<file path="src/rtl/swarm_pkg.sv">
// Shared types and constants for the monster swarm: FSM state encoding,
// playfield colours and the index-width helper.
package swarm_pkg;

   typedef enum logic [2:0] {
      MARCH_R   = 3'd0,
      DROP_TO_L = 3'd1,
      MARCH_L   = 3'd2,
      DROP_TO_R = 3'd3,
      HALT      = 3'd4
   } swarm_state_e;

   localparam logic [11:0] RED    = 12'hF00;
   localparam logic [11:0] GREEN  = 12'h0F0;
   localparam logic [11:0] BLUE   = 12'h00F;
   localparam logic [11:0] PURPLE = 12'hF0F;
   localparam logic [11:0] BLACK  = 12'h000;

   // Width of an index into n items, never narrower than one bit.
   function automatic int IDX_W(input int n);
      return (n <= 2) ? 1 : $clog2(n);
   endfunction

endpackage

</file>
<file path="src/rtl/swarm_extent.sv">
// Lowest/highest set index and population count of the alive mask.
// lo/hi read 0 when the mask is empty; callers gate on count.
module swarm_extent
   import swarm_pkg::*;
#(
   parameter  int N  = 5,
   localparam int IW = IDX_W(N),
   localparam int CW = $clog2(N + 1)
) (
   input  logic [N-1:0]  alive_i,
   output logic [IW-1:0] lo_o,
   output logic [IW-1:0] hi_o,
   output logic [CW-1:0] count_o
);

   // Scan down for the lowest one, up for the highest one, and count.
   always_comb begin
      lo_o    = '0;
      hi_o    = '0;
      count_o = '0;
      for (int i = N - 1; i >= 0; i--) begin
         if (alive_i[i]) lo_o = IW'(i);
      end
      for (int i = 0; i < N; i++) begin
         if (alive_i[i]) hi_o = IW'(i);
         count_o = count_o + CW'(alive_i[i]);
      end
   end

endmodule

</file>
<file path="src/rtl/monster_swarm.sv">
// N-wide monster row: formation position, alive mask, march/drop FSM and
// per-pixel hit output for the playfield colour mux. Fewer survivors pace
// faster: the row moves once every popcount(alive) steps. Formation x is
// signed because a row whose leftmost survivor sits far right may carry
// base_x below zero while that survivor is still on screen.
module monster_swarm
   import swarm_pkg::*;
#(
   parameter  int          N_MONS  = 5,
   parameter  int          X0      = 250,
   parameter  int          Y0      = 100,
   parameter  int          SPACING = 100,
   parameter  int          HALF_W  = 5,
   parameter  int          HALF_H  = 2,
   parameter  int          STEP_X  = 2,
   parameter  int          STEP_Y  = 8,
   parameter  int          X_MIN   = 150,
   parameter  int          X_MAX   = 780,
   parameter  int          Y_LIMIT = 530,
   parameter  logic [11:0] COLOR   = RED,
   localparam int          IW      = IDX_W(N_MONS)
) (
   input  logic              clk,
   input  logic              rst,
   input  logic              step,
   input  logic              hit_valid,
   input  logic [IW-1:0]     hit_idx,
   input  logic              bright,
   input  logic [9:0]        hCount,
   input  logic [9:0]        vCount,
   output logic              pix_on,
   output logic [11:0]       pix_rgb,
   output logic [N_MONS-1:0] alive,
   output logic              all_dead,
   output logic              landed,
   output logic [2:0]        dbg_state_o,
   output logic [11:0]       dbg_base_x_o,
   output logic [9:0]        dbg_base_y_o
);

   localparam int CW = $clog2(N_MONS + 1);
   localparam logic signed [13:0] HW_S   = 14'(HALF_W);
   localparam logic signed [13:0] HH_S   = 14'(HALF_H);
   localparam logic signed [13:0] SX_S   = 14'(STEP_X);
   localparam logic signed [13:0] XMIN_S = 14'(X_MIN);
   localparam logic signed [13:0] XMAX_S = 14'(X_MAX);

   swarm_state_e        state_q, state_d;
   logic signed [11:0]  base_x_q, base_x_d;
   logic [9:0]          base_y_q, base_y_d;
   logic [N_MONS-1:0]   alive_q, alive_d;
   logic                all_dead_q, all_dead_d;
   logic                landed_q, landed_d;
   logic [CW-1:0]       pace_q, pace_d;

   logic [IW-1:0]       lo, hi;
   logic [CW-1:0]       count;
   logic                halting, pace_hit, adv, turn_r, turn_l;
   logic                mv_right, mv_left, do_drop, pix_hit;
   logic signed [13:0]  bx, lo_off, hi_off, right_edge, left_edge, px, py, cy;
   logic [10:0]         by_drop, by_bottom;

   swarm_extent #(.N(N_MONS)) u_extent (
      .alive_i (alive_q),
      .lo_o    (lo),
      .hi_o    (hi),
      .count_o (count)
   );

   // Extremes, pacing and edge tests, all from the mask registered this cycle.
   always_comb begin
      bx         = base_x_q;
      lo_off     = 14'(lo) * 14'(SPACING);
      hi_off     = 14'(hi) * 14'(SPACING);
      right_edge = bx + hi_off + HW_S;
      left_edge  = bx + lo_off - HW_S;
      turn_r     = (right_edge + SX_S) > XMAX_S;
      turn_l     = left_edge < (XMIN_S + SX_S);
      halting    = all_dead_q || landed_q || (state_q == HALT);
      pace_hit   = step && ((CW+1)'(pace_q) + (CW+1)'(1) >= (CW+1)'(count));
      adv        = pace_hit && !halting;
      by_drop    = 11'(base_y_q) + 11'(STEP_Y);
      by_bottom  = 11'(base_y_q) + 11'(HALF_H);
   end

   // FSM state register.
   always_ff @(posedge clk or posedge rst) begin
      if (rst) state_q <= MARCH_R;
      else     state_q <= state_d;
   end

   // FSM next state: a dead or landed row halts ahead of any pending move.
   always_comb begin
      state_d = state_q;
      if (all_dead_q || landed_q) begin
         state_d = HALT;
      end else if (adv) begin
         case (state_q)
            MARCH_R:   if (turn_r) state_d = DROP_TO_L;
            DROP_TO_L: state_d = MARCH_L;
            MARCH_L:   if (turn_l) state_d = DROP_TO_R;
            DROP_TO_R: state_d = MARCH_R;
            default:   state_d = HALT;
         endcase
      end
   end

   // FSM outputs: which movement this pacing step applies.
   always_comb begin
      mv_right = adv && (state_q == MARCH_R) && !turn_r;
      mv_left  = adv && (state_q == MARCH_L) && !turn_l;
      do_drop  = adv && (((state_q == MARCH_R) && turn_r) ||
                         ((state_q == MARCH_L) && turn_l));
   end

   // Datapath next values: movement, pace counter, kills and status flags.
   always_comb begin
      base_x_d = base_x_q;
      base_y_d = base_y_q;
      pace_d   = pace_q;
      alive_d  = alive_q;
      if (mv_right) base_x_d = base_x_q + 12'(STEP_X);
      if (mv_left)  base_x_d = base_x_q - 12'(STEP_X);
      if (do_drop)  base_y_d = (by_drop > 11'd1023) ? 10'd1023 : by_drop[9:0];
      if (step && !halting) pace_d = pace_hit ? '0 : pace_q + CW'(1);
      if (hit_valid && (int'(hit_idx) < N_MONS)) alive_d[hit_idx] = 1'b0;
      all_dead_d = (alive_d == '0);
      landed_d   = landed_q || (by_bottom >= 11'(Y_LIMIT));
   end

   // Datapath registers.
   always_ff @(posedge clk or posedge rst) begin
      if (rst) begin
         base_x_q   <= 12'(X0);
         base_y_q   <= 10'(Y0);
         pace_q     <= '0;
         alive_q    <= '1;
         all_dead_q <= 1'b0;
         landed_q   <= 1'b0;
      end else begin
         base_x_q   <= base_x_d;
         base_y_q   <= base_y_d;
         pace_q     <= pace_d;
         alive_q    <= alive_d;
         all_dead_q <= all_dead_d;
         landed_q   <= landed_d;
      end
   end

   // Pixel test: inclusive boxes around every live monster, no latency.
   always_comb begin
      px      = $signed({4'b0, hCount});
      py      = $signed({4'b0, vCount});
      cy      = $signed({4'b0, base_y_q});
      pix_hit = 1'b0;
      for (int i = 0; i < N_MONS; i++) begin
         if (alive_q[i] &&
             (px >= bx + $signed(14'(i * SPACING)) - HW_S) &&
             (px <= bx + $signed(14'(i * SPACING)) + HW_S) &&
             (py >= cy - HH_S) && (py <= cy + HH_S))
            pix_hit = 1'b1;
      end
      pix_on  = bright && pix_hit;
      pix_rgb = pix_on ? COLOR : BLACK;
   end

   assign alive        = alive_q;
   assign all_dead     = all_dead_q;
   assign landed       = landed_q;
   assign dbg_state_o  = state_q;
   assign dbg_base_x_o = base_x_q;
   assign dbg_base_y_o = base_y_q;

endmodule
</file>
<file path="config.mk">
export PLATFORM = asap7
export DESIGN_NAME = monster_swarm
export DESIGN_NICKNAME = d
export VERILOG_FILES = /design/src/rtl/swarm_pkg.sv /design/src/rtl/swarm_extent.sv /design/src/rtl/monster_swarm.sv
export SDC_FILE = /design/constraint.sdc
export NUM_CORES = 1
export LEC_CHECK = 0
export BUFFER_PORTS_ARGS = -buffer_cell BUFx2_ASAP7_75t_R
export CORE_ASPECT_RATIO = 1.5
export CORE_MARGIN = 1.5
export CORE_UTILIZATION = 50
export CORNER = TC
export DETAILED_ROUTE_END_ITERATION = 6
export GPL_TIMING_DRIVEN = 1
export PLACE_DENSITY = 0.69
export REMOVE_ABC_BUFFERS = 1
export SLEW_MARGIN = 30
export SYNTH_ARGS = -nofsm -noshare
export SYNTH_HDL_FRONTEND = slang
export SYNTH_SLANG_ARGS = --single-unit
export TNS_END_PERCENT = 30
</file>
<file path="constraint.sdc">
# times in ps, capacitances in fF
create_clock -name clk -period 570 [get_ports clk]
set_input_delay 57 -clock clk [delete_from_list [all_inputs] [get_ports clk]]
set_output_delay 57 -clock clk [all_outputs]
set_load 1 [all_outputs]
</file>
==> results of run 1 <==
-- where the power goes --
group / internal [mW] / total (mW) / switching, mW
clock: 0.0313 / 0.0586 / 0.0273
sequential: 0.0493 / 0.0513 / 0.00197
combinational: 0.0626 / 0.117 / 0.0539
-- logic make-up (layout without fill, tap and decap cells) --
kind of cell               after synthesis  count (layout)
xor gates and xnor gates                86              86
DFF                                     33              33
and+or+nand+nor                        301             301
buffers and inverters                  152             261
adders and majority gates               52              52
other                                    2              42
AOI/OAI and AO/OA                      276             276
-- metal layers --
| metal | part of all wire [%] | vias to the layer above | wire [um] | GRT usage (%) |
|---|---|---|---|---|
| M6 | 0 | 0 | 0 | 0 |
| M7 | 0 | - | 0 | 0 |
| M2 | 34 | 4758 | 824 | 19.4 |
| M3 | 58 | 396 | 1410 | 22.9 |
| M4 | 6.0 | 48 | 146 | 1.02 |
| M1 | - | 3435 | - | - |
| M5 | 2.0 | 0 | 49 | 1.58 |
-- cell usage after synthesis, types with 2 or more instances --
cell	count	area share, %
AOI221x1_ASAP7_75t_R	2	0.40
MAJx2_ASAP7_75t_R	48	6.1
AO21x1_ASAP7_75t_R	81	6.9
OA31x2_ASAP7_75t_R	6	1.3
OA222x2_ASAP7_75t_R	4	0.68
AO211x2_ASAP7_75t_R	5	1.1
AO31x2_ASAP7_75t_R	5	1.1
BUFx2_ASAP7_75t_R	76	5.4
INVx1_ASAP7_75t_R	63	2.7
BUFx6f_ASAP7_75t_R	4	0.56
OA22x2_ASAP7_75t_R	10	1.4
AOI21x1_ASAP7_75t_R	8	0.90
AND2x2_ASAP7_75t_R	54	4.6
XNOR2x1_ASAP7_75t_R	3	0.51
OAI21x1_ASAP7_75t_R	32	3.6
AO221x1_ASAP7_75t_R	10	1.4
NOR3x1_ASAP7_75t_R	6	0.93
XOR2x2_ASAP7_75t_R	7	1.1
NOR2x1_ASAP7_75t_R	34	2.9
NAND2x1_ASAP7_75t_R	48	4.1
XNOR2x2_ASAP7_75t_R	76	12
OR2x2_ASAP7_75t_R	38	3.2
AO32x1_ASAP7_75t_R	15	1.7
OR4x1_ASAP7_75t_R	8	0.79
AO22x1_ASAP7_75t_R	14	1.8
FAx1_ASAP7_75t_R	4	0.79
DFFASRHQNx1_ASAP7_75t_R	33	12
AOI211x1_ASAP7_75t_R	7	1.2
OA21x2_ASAP7_75t_R	53	5.2
NAND3x1_ASAP7_75t_R	3	0.47
INVx2_ASAP7_75t_R	6	0.34
BUFx3_ASAP7_75t_R	3	0.25
OR3x1_ASAP7_75t_R	46	3.9
AND3x1_ASAP7_75t_R	40	3.4
OA211x2_ASAP7_75t_R	19	2.1
AO33x2_ASAP7_75t_R	2	0.28
OR5x1_ASAP7_75t_R	6	0.68
AND4x1_ASAP7_75t_R	9	0.89
AND5x1_ASAP7_75t_R	8	0.90
-- cells in the final DEF (no fill, tap or decap), drive strengths merged, types with 5 or more instances in the layout --
cell	netlist	final
BUF	83	191
AO21	81	81
XNOR2	79	79
INV	69	70
AND2	54	54
OA21	53	53
MAJ	48	48
NAND2	48	48
OR3	46	46
AND3	40	40
OR2	38	38
NOR2	34	34
DFFASRHQN	33	33
TIEHI	1	33
OAI21	32	32
OA211	19	19
AO32	15	15
AO22	14	14
AO221	10	10
OA22	10	10
AND4	10	10
TIELO	1	9
AOI21	8	8
OR4	8	8
AND5	8	8
XOR2	7	7
AOI211	7	7
NOR3	6	6
OA31	6	6
OR5	6	6
AO211	5	5
AO31	5	5
-- timing repair --
| action | 4_1_cts | 5_1_grt |
|---|---|---|
| endpoints found under the hold margin | 0 | 0 |
| setup buffers | 12 | 7 |
| gates resized for setup | 7 | 4 |
| setup endpoints to repair | 10 | 22 |
| cloned | 1 | 0 |
| pin swaps | 12 | 10 |
-- sequential cells by signal (all words and copies together), names as in the netlist --
| register | cells |
|---|---|
| dbg_base_y_o | 9 |
| dbg_base_x_o | 11 |
| all_dead | 1 |
| dbg_state_o | 3 |
| alive | 5 |
| landed | 1 |
| pace_q | 3 |
-- worst max-delay path, cell delays in order, from the launching register on --
cell,delay [ps]
DFFASRHQNx1_ASAP7_75t_R,73
BUFx6f_ASAP7_75t_R,29
OR5x1_ASAP7_75t_R,46
OR3x1_ASAP7_75t_R,38
AND4x1_ASAP7_75t_R,20
OA22x2_ASAP7_75t_R,27
MAJx2_ASAP7_75t_R,29
MAJx2_ASAP7_75t_R,27
AO21x1_ASAP7_75t_R,21
OA211x2_ASAP7_75t_R,35
OA21x2_ASAP7_75t_R,25
OR4x1_ASAP7_75t_R,45
NAND3x1_ASAP7_75t_R,18
OA31x2_ASAP7_75t_R,36
BUFx3_ASAP7_75t_R,21
-- how the worst max path moves through the flow --
stage	from	to	slack, ps	cells past startpoint
detailed placement	alive[2]	dbg_base_x_o[11]	0.2	15
global route	dbg_base_x_o[3]	pix_rgb[10]	-47	14
CTS	dbg_base_x_o[3]	pix_rgb[9]	-36	14
global placement	alive[2]	dbg_base_x_o[11]	6	15
finish	dbg_base_x_o[3]	pix_rgb[10]	-37	14
floorplan	dbg_base_x_o[5]	dbg_base_x_o[11]	-250	14
-- metrics by stage --
step	hold WS [ps]	power (mW)	setup WS [ps]	setup TNS (ps)
2_1_floorplan	54.8	0.137	-250	-2853
3_3_place_gp	71.6	0.167	6.41	0
3_5_place_dp	71.5	0.167	0.229	0
4_1_cts	9.72	0.225	-36.3	-190
5_1_grt	9.54	0.233	-47.2	-352
6_report	10.3	0.227	-37.2	-227
-- cell type report --
cell class	count	area, sq um	area share [%]
inverter	69	3.11	2.60
tie	42	1.84	1.54
sequential	33	12.5	10.5
multi-input combinational	715	81.4	68.0
timing repair buffer	184	16.0	13.4
clock buffer	7	0.919	0.768
clock inverter	1	0.0875	0.0732
tap	128	3.73	3.12
==> results.md, run 1 <==
- The flow ran to the end, but the final reports show violations.
- The final reports fail on negative setup slack.
- The clock latency at the later pin of the worst-skew pair is 58 ps.
- Relative to the synthesized area, the layout overhead comes to 15.7%.
- The synthesized area is 103 sq um.
- The die covers 304 sq um.
- The maximum clock insertion buffer count is 2.
- IR analysis of the VDD net gives a maximum drop of 0.748 mV.
- The floorplan has 64 rows.
- The path with the worst hold slack has its endpoint at alive[4].
- Dividing the detail-routed wire length by the instance count gives 2.06 um.
- Summed over all layers, the global routing overflow is 0.
- The maximum clock frequency is 1650 MHz.
- Summing over every cut layer, the via total after detailed routing is 8637.
- The total length of routed wires is 2.43 mm.
- The startpoint of the worst register-to-register path is alive[2].
- The number of levels in the clock H-tree is 2.
- The clock net in this run drives a total of 33 sinks.
- The final non-filler cell area is 120 sq um.
- The pin count of the biggest net entering global routing is 25.
- The worst clock skew on the final layout is 4.23 ps.
- The register area share after synthesis is 12.1%.
- Synthesis produced a netlist whose cell count is 902.
- After layout, the worst path uses 107% of the clock period.
- Of the total synthesized cell area, the portion taken by AND, OR, NAND and NOR gates is 26.8%.
- The wire-length estimate of the detail-placed layout is 1.97 mm.
- The global-route wire length before repair is 3.80 mm.
- The clock-pin transition on the worst setup and hold timing paths is 25 ps.
- The placed instances occupy a cell area of 117 sq um.
- The area share of fa/ha/maj cells after synthesis is 6.89%.
- Across all setup checks in the final design, the least slack found is -37.2 ps.
- The final-report max-slew violation count came to 0.
- The combinational family with the most area after synthesis is compound AO/OA/AOI/OAI gates.
- Using the TritonRoute via totals, the vias-per-cell ratio works out to 7.33.
- The detailed router finished its first iteration with 255 violations.
- In this run the remaining antenna-violating nets after routing total 0.
- The number of top-level pins is 73.
- The number of CTS-inserted buffers is 5.
- Setup slack on the worst reg-to-reg path comes out at -13 ps.
- The critical hold path startpoint is hit_idx[2].
- The leakage power of the design is 135 nW.
- The core area is 202 sq um.
- The number of endpoints with negative hold slack in the final report was 0.
- Setup repair after global routing could not meet its margin everywhere.
- The number of max-capacitance violations reported is 0.
- In the final design database the tool counted 1082 nets.
- The vertical die dimension is 20.6 um.
- The fraction of registers with async set or reset after synthesis is 100%.
- The number of fill cells in the layout is 1156.
- The total instance count after detailed placement is 1151.
- The depth of the worst register-to-register path is 16.
- The all-layer global routing usage is 9.47%.
- The number of cells traversed by the worst hold path is 2.
- The count of TritonRoute iterations in the first routing pass is 4.
- The weighted congestion at the end of routability-driven global placement is 0.565.
- The synthesized netlist devotes 31.6% of its cell area to compound gates.
- In this run the power density over the cells is 1890 mW/mm^2.
- In this run the worst path has a maximum fanout of 7.
- The worst setup path is launched from a register.
- The via count of the first global-routing pass is 7727.
- Cells with a size suffix above 1 make up 50.6% of the layout.
- The tightest min-delay check is of the input pin to register type.
- The critical register-to-register path endpoint is dbg_base_x_o[3].
- The category of the critical setup timing path is register to output pin.
- The tree is rooted in a BUFx4_ASAP7_75t_R.
- The minimum clock period after layout is 607 ps.
- The core occupancy in the finished layout is 59.0%.
- The data required time at the worst endpoint is 513 ps.
- The count of inserted antenna diode cells is 0.
- Dividing the synthesized area by the synthesized cell count gives 0.115 sq um.
- For this run, the number of Yosys warnings is 1.
- The count of buffers from port buffering is 63.
- Headroom to the max-slew limit came out at 49.4%.
- The synthesized-area fraction occupied by xor and xnor cells is 13.4%.
- The number of cells in the finished layout apart from fillers is 1179.
- After synthesis the netlist holds a flip-flop and latch count of 33.
- The floorplan step set the die width to 14.7 um.
- The DRC violation count after routing is 0.
- For this configuration, the core starts out at a cell density of 51.0%.
- Setup violations remaining at the end of the flow were counted as 10.
- The number of hold buffers added after CTS was 0.
- The main flop type after synthesis is DFFASRHQNx1_ASAP7_75t_R.
- Data arrives at the worst endpoint at 550 ps.
- The worst setup path is captured at an output pin.
- Counting distinct cell types in the post-synthesis netlist gives 45.
- At the pin with the least slew margin, the transition time is 162 ps.
- The clock tree from TritonCTS is built.
Power figures use the tool's default switching activity.
==> run 2: changes to the inputs <==
--- a/config.mk
+++ b/config.mk
@@ -7,2 +7,3 @@
 export LEC_CHECK = 0
+export ABC_CLOCK_PERIOD_IN_PS = 789
 export BUFFER_PORTS_ARGS = -buffer_cell BUFx2_ASAP7_75t_R
@@ -14,3 +15,3 @@
 export GPL_TIMING_DRIVEN = 1
-export PLACE_DENSITY = 0.69
+export PLACE_DENSITY = 0.67
 export REMOVE_ABC_BUFFERS = 1
==> constraint.sdc (replaced) <==
# times in ps, capacitances in fF
create_clock -name clk -period 789 [get_ports clk]
set_input_delay 78.9 -clock clk [delete_from_list [all_inputs] [get_ports clk]]
set_output_delay 78.9 -clock clk [all_outputs]
set_load 10 [all_outputs]
==> run 2 against run 1 <==
Compared with the run above:
- the run now ends clean
- setup slack better by 100 ps
- wire length is 2.3% lower
- largest cell class unchanged
- die area is the same
- clock-buffer cell count unchanged
- combinational power shrank 33%
- worst hold slack better by 23 ps
==> results.md, run 2 (synthesized netlist as in run 1, its figures left out) <==
- The via count of the first global-routing pass is 7448.
- Counting along the longest clock path gives a buffer depth of 2.
- In the layout the commonest cells are AO21x1_ASAP7_75t_R, XNOR2x2_ASAP7_75t_R, BUFx2_ASAP7_75t_R, INVx1_ASAP7_75t_R, AND2x2_ASAP7_75t_R.
- The net total in the final layout is 978.
- Entering global routing, the biggest net connects 39 pins.
- After clock tree synthesis, the setup repair step added 0 buffers.
- On the critical path, the stage with the largest delay is an instance of DFFASRHQNx1_ASAP7_75t_R.
- Along the worst path, the maximum fanout reaches 13.
- Dividing the detail-routed wire length by the instance count gives 2.21 um.
- The first global-routing pass estimated 3.74 mm of wire.
- The number of cells in the finished layout apart from fillers is 1075.
- The floorplan step defined a die boundary enclosing 304 sq um.
- The worst-case setup margin in the final layout is 67.2 ps.
- The number of max-capacitance violations reported is 0.
- The total congestion overflow after global routing is 0.
- Setup repair after global routing left no endpoint under its margin.
- The category of the critical setup timing path is register to output pin.
- The number of vias per cell after detailed routing is 7.65.
- The setup violation total in the final timing report is 0.
- For the worst-skew pair, the clock arrives at the later sink with an insertion delay of 57 ps.
- During placement, the flow inserted port buffers numbering 63.
- VDD sags by at most 0.708 mV.
- The final-report max-slew violation count is 0.
- The library cell used as clock root buffer is BUFx4_ASAP7_75t_R.
- The worst clock skew on the final layout is 3.86 ps.
- On the worst path, the slowest cell contributes a delay of 104 ps.
- The maximum clock frequency is 1390 MHz.
- STA classifies the critical path endpoint as an output pin.
- The number of antenna diodes in the final layout is 0.
- STA puts the critical path data arrival time at 643 ps.
- The number of hold buffers added after CTS is 0.
- The total number of vias is 8225.
- The tightest hold margin is 33.7 ps.
- The first TritonRoute pass finished after 4 iterations.
- The number of CTS-inserted buffers is 5.
- The clock sink total is 33.
- The most frequent standard cell in the layout excluding fill and tap cells is AO21x1_ASAP7_75t_R.
- The initial standard-cell utilization of the core is 51.0%.
- The worst slew margin relative to its limit is 59.4%.
- Pin placement for this block handled 73 I/O pins.
- Cells with a size suffix above 1 make up 44.8% of the layout.
- The area added between synthesis and finish is 5.81%.
- In this run the worst hold path is classified as input pin to register.
- The number of gates resized after cts is 0.
- The cell that appears most often on the critical path is OR3x1_ASAP7_75t_R.
- The number of flip-flops in the largest register is 11.
- The number of levels in the clock H-tree is 2.
- After detailed routing, the total wire length is 2.38 mm.
- The number of endpoints with negative hold slack in the final report was 0.
- The critical path goes through INVx1, XNOR2x2, OR3x1, OA211x2, OR3x1, AO22x1, MAJx2, OA21x2, OA222x2, OR5x1, NAND3x1, OA31x2, BUFx2.
- TritonCTS built the clock tree.
- In the global route stage, overall resource usage came out at 9.31%.
- The startpoint class of the critical path is a register.
- STA puts the critical path data required time at 710 ps.
- The number of placed instances, taps included, is 1067.
- The actual transition at the worst max-transition pin is 130 ps.
- For this design the static power due to leakage is 111 nW.
- For this design the ratio of total power to cell area is 1390 mW/mm^2.
- The final total negative setup slack is 0 ps.
- The flow ran to the end, and the final reports show no timing, DRC or antenna violations.
- The detailed-placement wirelength estimate is 1.87 mm.
- The DRC violation count after routing is 0.
- The die width is 14.7 um.
- The vertical die dimension is 20.6 um.
- The core region is 202 sq um.
- In this run, the number of DRC markers left after iteration 0 of detailed routing was 235.
- The clock-pin transition on the worst setup and hold timing paths is 23 ps.
- The count of nets left with antenna violations once routing finished came out at 0.
- The share of the cycle needed by the critical path after routing is 91.5%.
- The floorplan has 64 rows.
- The minimum clock period after layout is 722 ps.
- Routability-driven placement finished with a final weighted congestion of 0.564.
- Before CTS, the worst setup slack after placement is 119 ps.
==> run 2: final cells by class <==
class / instances / area, sq um
multi-input cells: 715 / 81.2
inverters: 69 / 3.11
flip-flops and latches: 33 / 12.5
clock inverters: 1 / 0.0729
repair buffers: 80 / 6.08
fillers: 1187 / 93.2
well taps: 128 / 3.73
tie cells: 42 / 1.84
clock buffers: 7 / 0.758
==> run 2: critical path: cells and delay by family, from the launching register on <==
kind | cells | cell delay (ps)
fa+ha+maj | 1 | 29
compound gates | 5 | 149
simple gates | 4 | 129
buf+inv | 2 | 118
xor+xnor | 1 | 53
flops | 1 | 104
==> run 2: path summary, 6_finish.rpt <==
kind                                 startpoint               end  slack, ps  depth (start not counted)
worst max-delay path            dbg_base_x_o[2]       pix_rgb[10]         67                         13
worst min-delay path                 hit_idx[2]          alive[4]         34                          2
worst max register to register         alive[2]  dbg_base_x_o[11]        116                         15
worst min register to register           landed            landed         71                          1
max in group asynchronous                   rst   dbg_base_y_o[5]        665                          3
min in group asynchronous                   rst         pace_q[1]         58                          3
==> run 2: per-stage QoR <==
step                      total power [mW]  utilization [%]  area, sq um
after floorplan                      0.104                -         98.7
after global placement               0.117             53.6          109
after detailed placement             0.118             53.6          109
after CTS                            0.153             54.0          109
after global routing                 0.157             54.0          109
final                                0.152             54.0          109
==> run 2: where the power goes <==
group	leakage [nW]	switching, mW	internal [mW]
Clock	0.981	0.0182	0.0174
Combinational	104	0.0406	0.0376
Sequential	5.66	0.00282	0.0356
Total	111	0.0616	0.0906
==> run 2: routing by layer <==
metal | track usage [%] | routed length (um) | vias to the layer above
M1 | - | - | 3226
M2 | 20.0 | 853 | 4587
M3 | 21.3 | 1320 | 367
M4 | 1.14 | 144 | 45
M5 | 1.95 | 62 | 0
M6 | 0 | 0 | 0
M7 | 0 | 0 | -
==> run 3: changes to the inputs <==
BUFFER_PORTS_ARGS = unset   (was -buffer_cell BUFx2_ASAP7_75t_R)
DONT_BUFFER_PORTS = 1   (was unset)
PLACE_DENSITY = 0.64   (was 0.67)
==> run 3 against run 2 <==
Compared with the run above:
- maximum frequency rose by 1.7%
- flip-flop and latch count did not move
- power rose by 0.44%
- global-route usage rose by 0.23 points
- critical endpoint is now pix_on
- highest routed layer unchanged
==> results.md, run 3 (synthesized netlist as in run 1, its figures left out) <==
- Based on the critical path, the design can be clocked at up to 1410 MHz.
- Across the VDD grid, the largest voltage drop is 0.665 mV.
- Detailed routing placed a total of 1.36 mm of wire on M3.
- Along the worst hold path, the cell count comes to 1.
- The critical path goes through BUFx3, AO21x1, AO21x1, XNOR2x2, OR5x1, INVx1, NAND2x1, FAx1, OA21x2, OA211x2, OA211x2, OA31x2, BUFx24.
- After the last flow step, the layout net total stands at 928.
- The final-report max-slew violation count was 0.
- Entering global routing, the biggest net connects 34 pins.
- In the final timing run, aggregate negative setup slack is 0 ps.
- Summing over every cut layer, the via total after detailed routing is 8163.
- The clock latency at the later pin of the worst-skew pair is 58 ps.
- Global routing finished with a remaining overflow of 0.
- The count of nets left with antenna violations once routing finished came out at 0.
- The number of cells in the finished layout apart from fillers is 1025.
- For this design the total switching power over the nets is 0.0592 mW.
- The number of gates resized after CTS was 0.
- The type of element capturing the critical path is an output pin.
- The number of antenna diodes in the final layout is 0.
- Setup repair after global routing left no endpoint under its margin.
- Among all stages on the critical path, the largest delay is contributed by DFFASRHQNx1_ASAP7_75t_R.
- The data required time at the worst endpoint is 710 ps.
- The number of max-capacitance violations reported is 0.
- The depth of the worst register-to-register path is 16.
- TritonCTS built the clock tree.
- The via count of the first global-routing pass is 7298.
- The count of TritonRoute iterations in the first routing pass is 6.
- The maximum single-stage delay on the critical path is 95 ps.
- At the end of routability-driven placement, the weighted congestion stood at 0.562.
- The minimum clock period after layout is 710 ps.
- Measured against its own limit, the worst slew margin works out to 54.5%.
- The library cell used as clock root buffer is BUFx4_ASAP7_75t_R.
- In the routed layout, each cell is associated on average with a via count of 7.96.
- The run finished with clean final reports.
- After detailed routing, the average wire length per cell comes to 2.37 um.
- Summed over all nets, the half-perimeter wirelength after detailed placement is 1.92 mm.
- The total instance count after detailed placement is 1017.
- The number of levels in the clock H-tree is 2.
- The logic gate share of total power is 47.0%.
- The maximum clock insertion buffer count is 2.
- The number of hold buffers added after CTS is 0.
- The tightest hold margin is 11.8 ps.
- In this run switching power makes up 38.7% of total power.
- For the final database, setup skew stands at 4.29 ps.
- The buffers inserted during post-CTS setup optimization is 0.
- The floorplan has 64 rows.
- The clock sink total is 33.
- The number of fill cells in the layout is 1209.
- The area added between synthesis and finish is 2.98%.
- The detailed router put a total of 817 um of wire on M2.
- The floorplan step defined a core boundary enclosing 202 sq um.
- The clock network burns 28.3% of the power.
- The category of the critical setup timing path is register to output pin.
- The die covers 304 sq um.
- The share of total power dissipated in sequential elements is 24.7%.
- The vertical die dimension is 20.6 um.
- The placement-stage worst setup slack is 124 ps.
- The number of endpoints with negative hold slack in the final report is 0.
- The wire length on M4 is 194 um.
- The leakage power of the design is 108 nW.
- Power spread over the standard cell area amounts to 1440 mW/mm^2.
- The startpoint class of the critical path is a register.
- The first global-routing pass estimated 3.78 mm of wire.
- Setup violations remaining at the end of the flow were counted as 0.
- The top cell types in the final layout, fill and taps aside, are AO21x1_ASAP7_75t_R, XNOR2x2_ASAP7_75t_R, INVx1_ASAP7_75t_R, AND2x2_ASAP7_75t_R, OA21x2_ASAP7_75t_R.
- The worst-case setup margin in the final layout is 79.0 ps.
- The post-route netlist has 41.7% of its cells at a drive strength greater than 1.
- The die width is 14.7 um.
- The total internal power is 0.0937 mW.
- The actual transition at the worst max-transition pin is 146 ps.
- After detailed routing, the total wire length is 2.43 mm.
- 73 I/O pins were placed.
- Global routing consumed, over all layers together, 9.54% of the routing resources.
- At the worst endpoint, the arrival time is 631 ps.
- The initial standard-cell utilization of the core is 51.0%.
- The min-delay analysis places its worst path in the category input pin to register.
- The number of design-rule violations left by the first detailed-router iteration is 264.
- The most frequent standard cell in the layout excluding fill and tap cells is AO21x1_ASAP7_75t_R.
- The clock-pin transition on the worst setup and hold timing paths is 25 ps.
- The largest fanout of any net on the critical path is 31.
- The count of buffers from port buffering is 0.
- The number of CTS-inserted buffers is 5.
- The share of the cycle needed by the critical path after routing is 90.0%.
- The number of flip-flops in the largest register is 11.
- The DRC violation count after routing is 0.
-- run 3: final timing paths --
path | startpoint | to | slack [ps]
max | dbg_base_x_o[4] | pix_on | 79
min | hit_idx[2] | alive[4] | 12
max reg2reg | alive[1] | dbg_base_y_o[7] | 118
min reg2reg | landed | landed | 71
max in group asynchronous | rst | dbg_base_y_o[6] | 680
min in group asynchronous | rst | pace_q[1] | 39
-- run 3: power groups by stage --
stage          clock network, mW  logic, mW  registers, mW
6_report                  0.0433     0.0719         0.0378
5_1_grt                   0.0451     0.0750         0.0379
4_1_cts                   0.0434     0.0717         0.0378
3_5_place_dp                   0     0.0716         0.0390
3_3_place_gp                   0     0.0715         0.0389
2_1_floorplan                  0     0.0650         0.0394
-- run 3: per-stage QoR --
stage                     area (sq um)  power [mW]  utilization (%)
after floorplan                   98.7       0.104                -
after global placement             105       0.110             52.1
after detailed placement           105       0.111             52.1
after CTS                          106       0.153             52.5
after global routing               106       0.158             52.5
final                              106       0.153             52.5
-- run 3: worst max-delay path, delay by kind of cell (launching register included) --
kind | cells | cell delay (ps)
simple gates | 2 | 67
buf+inv | 3 | 124
xor+xnor | 1 | 36
fa+ha+maj | 1 | 45
flops | 1 | 95
compound gates | 6 | 192
-- run 3: area by class of cell --
type | instances | area [sq um] | share of cell area, %
clock buffers | 7 | 0.919 | 0.863
clock inverters | 1 | 0.0875 | 0.0822
inverters | 69 | 3.11 | 2.92
multi-input cells | 715 | 81.2 | 76.3
flip-flops and latches | 33 | 12.5 | 11.8
well taps | 128 | 3.73 | 3.51
tie cells | 42 | 1.84 | 1.73
repair buffers | 30 | 2.97 | 2.80
-- run 3: routing by layer --
metal | part of all wire [%] | global-route usage, %
M6 | 0 | 0
M7 | 0 | 0
M4 | 8.0 | 2.19
M2 | 34 | 19.1
M5 | 2.6 | 1.91
M3 | 56 | 22.3
